[src/rtl/alarm_sequencer.sv]
// Arm/disarm sequencer: exit/entry delays, alarm escalation, bad-code keypad lockout.
// Moore outputs registered alongside state (same edge); pulse inputs, no backpressure.
module alarm_sequencer #(
    parameter int EXIT_DELAY     = 8,
    parameter int ENTRY_DELAY    = 6,
    parameter int MAX_ATTEMPTS   = 3,
    parameter int LOCKOUT_CYCLES = 10
) (
    input  logic                              clk,
    input  logic                              rst,
    input  logic                              code_ok,
    input  logic                              code_bad,
    input  logic                              door_movement_detected,
    input  logic                              facility_movement_detected,
    output logic [2:0]                        state_out,
    output logic                              armed,
    output logic                              led_green,
    output logic                              led_red,
    output logic                              chime,
    output logic                              alert_authorities,
    output logic                              keypad_lock,
    output logic [$clog2(MAX_ATTEMPTS+1)-1:0] fail_count
);
    localparam int FW   = $clog2(MAX_ATTEMPTS + 1);
    localparam int MAXD = (EXIT_DELAY > ENTRY_DELAY) ? EXIT_DELAY : ENTRY_DELAY;
    localparam int TW   = (MAXD > 1) ? $clog2(MAXD) : 1;
    localparam int LW   = (LOCKOUT_CYCLES > 1) ? $clog2(LOCKOUT_CYCLES) : 1;

    localparam logic [TW-1:0] EXIT_LOAD  = TW'(EXIT_DELAY - 1);
    localparam logic [TW-1:0] ENTRY_LOAD = TW'(ENTRY_DELAY - 1);
    localparam logic [LW-1:0] LOCK_LOAD  = LW'(LOCKOUT_CYCLES - 1);
    localparam logic [FW-1:0] FAIL_LAST  = FW'(MAX_ATTEMPTS - 1);

    typedef enum logic [2:0] {
        S_DISARMED = 3'd0,
        S_EXIT     = 3'd1,
        S_ARMED    = 3'd2,
        S_ENTRY    = 3'd3,
        S_ALARM    = 3'd4
    } state_t;

    state_t          state, state_nxt;
    logic [TW-1:0]   dly, dly_nxt;
    logic [LW-1:0]   lock_tmr, lock_tmr_nxt;
    logic [FW-1:0]   fail_nxt;
    logic            lock_nxt;
    logic            ok_ev, bad_ev, trip;

    assign ok_ev     = code_ok & ~code_bad & ~keypad_lock;
    assign bad_ev    = code_bad & ~keypad_lock;
    assign trip      = bad_ev & (fail_count == FAIL_LAST);
    assign state_out = state;

    always_comb begin
        state_nxt = state;
        dly_nxt   = dly;
        case (state)
            S_DISARMED: begin
                if (ok_ev) begin
                    state_nxt = S_EXIT;
                    dly_nxt   = EXIT_LOAD;
                end
            end
            S_EXIT: begin
                if (ok_ev)            state_nxt = S_DISARMED;
                else if (dly == '0)   state_nxt = S_ARMED;
                else                  dly_nxt   = dly - TW'(1);
            end
            S_ARMED: begin
                if (ok_ev) begin
                    state_nxt = S_DISARMED;
                end else if (facility_movement_detected || trip) begin
                    state_nxt = S_ALARM;
                end else if (door_movement_detected) begin
                    state_nxt = S_ENTRY;
                    dly_nxt   = ENTRY_LOAD;
                end
            end
            S_ENTRY: begin
                // door is deliberately ignored here so the grace period is never extended
                if (ok_ev)                                                 state_nxt = S_DISARMED;
                else if (facility_movement_detected || trip || dly == '0) state_nxt = S_ALARM;
                else                                                       dly_nxt   = dly - TW'(1);
            end
            S_ALARM: begin
                if (ok_ev) state_nxt = S_DISARMED;
            end
            default: begin
                state_nxt = S_DISARMED;
                dly_nxt   = '0;
            end
        endcase
    end

    always_comb begin
        fail_nxt     = fail_count;
        lock_nxt     = keypad_lock;
        lock_tmr_nxt = lock_tmr;
        if (ok_ev)       fail_nxt = '0;
        else if (trip)   fail_nxt = '0;
        else if (bad_ev) fail_nxt = fail_count + FW'(1);

        if (trip) begin
            lock_nxt     = 1'b1;
            lock_tmr_nxt = LOCK_LOAD;
        end else if (keypad_lock) begin
            if (lock_tmr == '0) lock_nxt     = 1'b0;
            else                lock_tmr_nxt = lock_tmr - LW'(1);
        end
    end

    always_ff @(posedge clk or posedge rst) begin
        if (rst) begin
            state             <= S_DISARMED;
            dly               <= '0;
            lock_tmr          <= '0;
            fail_count        <= '0;
            keypad_lock       <= 1'b0;
            armed             <= 1'b0;
            led_green         <= 1'b1;
            led_red           <= 1'b0;
            chime             <= 1'b0;
            alert_authorities <= 1'b0;
        end else begin
            state             <= state_nxt;
            dly               <= dly_nxt;
            lock_tmr          <= lock_tmr_nxt;
            fail_count        <= fail_nxt;
            keypad_lock       <= lock_nxt;
            armed             <= (state_nxt == S_ARMED) || (state_nxt == S_ENTRY) || (state_nxt == S_ALARM);
            led_green         <= (state_nxt == S_DISARMED);
            led_red           <= (state_nxt != S_DISARMED);
            chime             <= (state_nxt == S_EXIT) || (state_nxt == S_ENTRY);
            alert_authorities <= (state_nxt == S_ALARM);
        end
    end
endmodule

[config.mk]
export PLATFORM = ihp-sg13g2
export DESIGN_NAME = alarm_sequencer
export DESIGN_NICKNAME = d
export VERILOG_FILES = /design/src/rtl/alarm_sequencer.sv
export SDC_FILE = /design/constraint.sdc
export NUM_CORES = 1
export LEC_CHECK = 0
export BUFFER_PORTS_ARGS = -buffer_cell sg13g2_buf_2
export CAP_MARGIN = 40
export CORE_AREA = 18 18 81 84
export CTS_BUF_LIST = sg13g2_buf_8
export CTS_CLUSTER_DIAMETER = 50
export DETAILED_ROUTE_END_ITERATION = 10
export DIE_AREA = 0 0 99 102
export HOLD_SLACK_MARGIN = 0.08
export PLACE_DENSITY = 0.67
export SETUP_SLACK_MARGIN = 0.1
export SLEW_MARGIN = 10
export SYNTH_ARGS = -nofsm -noshare
export SYNTH_HDL_FRONTEND = slang
export SYNTH_SLANG_ARGS = --single-unit
[constraint.sdc]
create_clock -name clk -period 1.1 [get_ports clk]
set_clock_uncertainty 0.2 [all_clocks]
set_input_delay 0.055 -clock clk [delete_from_list [all_inputs] [get_ports clk]]
set_output_delay 0.055 -clock clk [all_outputs]
set_load 0.005 [all_outputs]
==> summary.txt, run 1 <==
Outcome
  • Outcome: finished with violations
  • Failing checks: setup timing

Floorplan
  • Core Region: 4010 sq um
  • Die Wd: 99 um
  • FP Rows: 17
  • Starting density of the core: between 30% and 40%
  • Die Height: 102 um
  • I/O pin count: 17
  • Tap cells: 0
  • Die area: 10100 sq um

Timing
  • Final Max Tran Viols: 0
  • Tmin final: roughly 1200 ps
  • Worst slew pin tran: 224 ps
  • RSZ-0062 raised after global routing: yes
  • Fmax: between 800 and 900 MHz
  • Fin. Hold Viols: 0
  • Setup WS post-layout: -144 ps
  • Final Setup Violations: 9
  • Slew headroom: 91.1%
  • Setup TNS: -1030 ps
  • Period utilisation layout: 113%
  • Worst hold slack: 101 ps
  • Max-fanout violation count: 0

Place
  • Placed cells: 123
  • Post-DP HPWL: 2220 um
  • Port Buffers: 16
  • Placed Area: 1760 sq um
  • GP Congestion: 0.451
  • Place WS: -105 ps

Logic synthesis
  • Cell taking the most area after synthesis: dfrbpq_1
  • XOR/XNOR Fraction of Synth Area: 0%
  • Share of the synthesized area in the top cell type: 52.1%
  • Synth warnings: 1
  • Synthesized netlist net count: 98
  • Flops & latches, synth: 16
  • Main combinational cell family by area after synthesis: simple AND/OR/NAND/NOR gates
  • Cells after Synth: 92
  • Seq/Total Area, Yosys: 52.1%
  • Compound-cell area share of the yosys netlist: 12.1%
  • Post-synthesis mux area share: 2.41%
  • Post-synthesis simple-gate area fraction: 29.3%
  • Post-Syn Area: between 1500 and 2000 sq um
  • Syn_area_per_cell: 16.3 sq um
  • Netlist cell types: 28
  • Dominant cells by area after synthesis: dfrbpq_1 (52%), o21ai_1 (6.0%), nor2_1 (4.8%)

Global route
  • Number of global-route vias before repair: 818
  • Antenna violations before repair: 0
  • First-pass GRT wire length: about 5000 um
  • GRT Residual Overflow: 0
  • Tot GR Track Use: 4.61%
  • Largest net degree at the start of global routing: 8

Finish
  • Final instance area: about 2100 sq um
  • Synth-to-layout area growth: 38.2%
  • Filler cells: 243
  • Final Core Density: about half
  • Finished Layout Cells: 144
  • Most common cell after layout, fill and taps aside: buf_1
  • Ant diodes: 0
  • Layout net count: 149
  • Commonest non-fill, non-tap cells in the layout: buf_1 (26), buf_2 (17), dfrbpq_1 (11)
  • Share of cells above drive strength 1: a little under a third

Worst setup path
  • Worst setup SP type: flop
  • Worst Setup SP: dly[2]
  • FF-to-FF path depth: 5
  • R2R Setup Slk: -140 ps
  • End of the critical path: dly[0]
  • Reg2reg start: dly[2]
  • Capture point of the worst reg-to-reg path: dly[0]
  • CP endpoint kind: flop
  • Crit Path Class: flop to flop
  • Max Fanout on Critical Path: 5
  • WP data required: 920 ps
  • Worst Path Arrival: between 1000 and 1500 ps

Routing
  • Total wire length: 3090 um
  • DRC: 0
  • Routed Antenna Nets: 0
  • Post-DR vias/cell: 5.68
  • Via count: 818
  • Iter 0 DRT Violations: 86
  • Routed wire per std cell: 21.5 um
  • 1st-pass router iterations: 4

Power
  • Total power: 2.56 mW
  • Peak supply drop: between 15 and 20 mV
  • Pleak: ~130 nW
  • Power Density: 1230 nW/um^2

Run
  • MaxCap Viol Count: 0

Clock tree
  • CTS Buffer Depth: 2
  • CTS Buf Count: 5
  • Clk Latency, worst-skew pair: around 140 ps
  • Root buffer cell: buf_8
  • CTS tree: done
  • H-tree depth: 2
  • Worst-path clk slew: 30 ps
  • Clock sinks: 16

Min path
  • Worst Hold Class: flop to flop
==> power by group <==
part / internal [mW] / total (mW) / switching [mW]
clock network: 0.342 / 0.512 / 0.170
logic: 0.397 / 0.818 / 0.421
registers: 1.13 / 1.23 / 0.100
==> worst max-delay path: stages (launching register included) <==
cell	delay [ps]
dfrbpq_1	180
nor3_2	150
a221oi_1	120
or3_2	250
nand2_2	60
mux2_1	160
==> registers in the layout, summed over array words and instances, names as in the netlist <==
signal,count
led_red,1
lock_tmr,4
state_out,3
keypad_lock,1
armed,1
fail_count,2
dly,3
led_green,1
==> logic make-up after synthesis <==
group	count (synthesis)
flip-flops	16
AND/OR/NAND/NOR	46
multiplexers	2
AO/OA/AOI/OAI	18
buffers and inverters	10
==> Yosys cell counts, drive strengths merged <==
master,count
dfrbpq,16
nor2,10
o21ai,10
nand2,8
inv,7
nor3,6
a21oi,5
nand3,5
buf,3
nand2b,3
nor2b,3
a221oi,2
and2,2
mux2,2
nand3b,2
nand4,2
or3,2
a22oi,1
and3,1
nor4,1
or2,1
==> worst min path at each step <==
stage                                          start  depth (start not counted)  slack (ps)       endpoint
final                                    lock_tmr[3]                          2         100    lock_tmr[3]
after global routing      facility_movement_detected                          6         120   state_out[1]
after CTS                                   code_bad                          5          90  fail_count[0]
after detailed placement                       armed                          1          80          armed
after global placement                         armed                          1          80          armed
after floorplan                                armed                          0          10          armed
==> final cells by class <==
class	instances	area, sq um	share of cell area (%)
Timing Repair Buffer	47	414	19.9
Clock buffer	5	118	5.67
Clock inverter	3	16.3	0.785
Inverter	7	43.5	2.09
Multi-Input combinational cell	66	695	33.4
Sequential cell	16	793	38.1
==> what timing repair did <==
action                                  in CTS  in global routing
pin swaps                                   12                 13
endpoints found under the hold margin       12                  0
endpoints found under the setup margin       8                 14
resized for setup                            9                  6
setup buffers                                6                  4
hold buffers                                 3                  0
==> metal layers <==
| layer | wire length (um) | global-route usage (%) | vias to the layer above |
|---|---|---|---|
| Metal4 | 67 | 0 | 0 |
| Metal2 | 1860 | 12.8 | 369 |
| Metal1 | - | - | 433 |
| Metal5 | 0 | 0 | - |
| Metal3 | 1160 | 6.28 | 16 |
Power figures use the tool's default switching activity.
==> inputs of run 2 (changes only) <==
SETUP_SLACK_MARGIN = 0.05   (was 0.1)
==> run 2 against run 1 <==
  * Critical path depth stayed put
  * Non-clock buffer count is 3 lower
  * Combinational power is 4.0% lower
  * Final cell count is 2.1% lower
  * Highest routed layer unchanged
  * Fmax is 0.64% higher
  * The run still ends with setup timing unresolved
  * Clock power is 0.8% lower
  * Sequential power hardly changed
==> summary.txt, run 2 (synthesis results as in run 1) <==
Outcome
  • Outcome: finished with violations
  • Failing checks: setup timing

Min path
  • Hold path cells: 5
  • Hold Startpoint: code_bad
  • Worst Hold Class: input port to flop
  • Worst Hold End: fail_count[1]

Global route
  • Largest net degree at the start of global routing: 8
  • First-pass GRT wire length: 4920 um
  • Tot GR Track Use: 4.53%
  • GRT Residual Overflow: 0
  • Antenna violations before repair: 0
  • Number of global-route vias before repair: 820

Worst setup path
  • WP data required: 920 ps
  • R2R Setup Slk: -140 ps
  • Worst setup SP type: flop
  • Reg2reg start: dly[2]
  • CP endpoint kind: flop
  • Worst Path Arrival: 1060 ps
  • Max Fanout on Critical Path: 5
  • Capture point of the worst reg-to-reg path: dly[0]
  • Crit Path Class: flop to flop
  • FF-to-FF path depth: 5

Routing
  • Post-DR vias/cell: 5.78
  • Routed Antenna Nets: 0
  • Routed wire per std cell: ~21 um
  • Via count: 815
  • 1st-pass router iterations: 4
  • DRC: 0
  • Iter 0 DRT Violations: 67
  • Total wire length: 2990 um

Power
  • Pleak: 135 nW
  • Peak supply drop: approximately 17 mV
  • Power Density: between 1000 and 1500 nW/um^2

Clock tree
  • CTS tree: done
  • H-tree depth: 2
  • CTS Buf Count: 5
  • Clk Latency, worst-skew pair: 140 ps
  • Root buffer cell: buf_8
  • Clock sinks: 16
  • Worst-path clk slew: approximately 20 ps
  • CTS Buffer Depth: 2

Timing
  • Worst slew pin tran: 233 ps
  • Fin. Hold Viols: 0
  • Final Setup Violations: 9
  • Period utilisation layout: 112%
  • Final Max Tran Viols: 0
  • Slew headroom: 90.7%
  • Max-fanout violation count: 0
  • Tmin final: around 1200 ps
  • RSZ-0062 raised after global routing: yes
  • Setup WS post-layout: -136 ps
  • Fmax: between 800 and 900 MHz

Finish
  • Most common cell after layout, fill and taps aside: buf_1
  • Top reg by flops: lock_tmr
  • Ant diodes: 0
  • Finished Layout Cells: 141
  • Layout net count: 146
  • Commonest non-fill, non-tap cells in the layout: buf_1 (24), buf_2 (17), dfrbpq_1 (11)
  • Largest register FFs: 4
  • Final Core Density: 50.7%
  • Share of cells above drive strength 1: between 20 and 30%
  • Multi-input logic area: 689 sq um
  • Synth-to-layout area growth: 35.2%
  • FF/Latch Area: 793 sq um
  • Filler cells: 242

Floorplan
  • Tap cells: 0
  • Die Wd: 99 um
  • I/O pin count: 17
  • FP Rows: 17
  • Starting density of the core: 37.5%
  • Die Height: 102 um
  • Core Region: 4010 sq um
  • Die area: around 10000 sq um

Place
  • Port Buffers: 16
  • Placed cells: about 120
  • GP Congestion: approximately 0.45
  • Post-DP HPWL: 2220 um
  • Place WS: -105 ps

Run
  • MaxCap Viol Count: 0
## run 2: worst max path at each step
stage | from | end | cells past startpoint
floorplan | fail_count[1] | dly[2] | 5
global placement | dly[0] | dly[0] | 5
detailed placement | dly[0] | dly[0] | 5
CTS | dly[2] | dly[0] | 5
global route | dly[2] | led_green | 8
finish | dly[2] | dly[0] | 5
## run 2: per-layer routing
layer / vias up / global-route usage [%] / wire (um)
Metal3: 21 / 6.35 / 1150
Metal5: - / 0 / 0
Metal1: 428 / - / -
Metal2: 366 / 12.4 / 1760
Metal4: 0 / 0 / 85
## run 2: stage by stage
step / total power, mW / instance area (sq um) / TNS, ps / hold slack (ps)
6_report: 2.52 / 2030 / -975 / 99.3
5_1_grt: 2.67 / 2030 / -1520 / 119
4_1_cts: 2.52 / 2020 / -585 / 85.7
3_5_place_dp: 1.95 / 1760 / -577 / 78.8
3_3_place_gp: 1.93 / 1760 / -378 / 77.1
2_1_floorplan: 1.66 / 1510 / -81.2 / 10.1
## run 2: worst max-delay path: stages, from the launching register on
cell      delay (ps)
dfrbpq_1         180
nor3_2           140
a221oi_1         120
or3_2            250
nand2_2           60
mux2_1           160
## run 2: timing repair
action,4_1_cts,5_1_grt
gates resized for setup,7,3
setup buffers,6,2
pin swaps,10,7
setup endpoints to repair,7,10
hold buffers,3,0
endpoints found under the hold margin,12,0
## run 2: final cells by class
class	instances	share of cell area (%)
inverter	7	1.96
sequential	16	39.0
clock buffer	5	5.80
multi-input combinational	66	33.9
clock inverter	3	0.803
timing repair buffer	44	18.6
## run 2: report_power, final
part	switching, mW	total, mW	internal, mW
registers	0.0970	1.23	1.13
clock network	0.166	0.508	0.342
logic	0.415	0.785	0.370
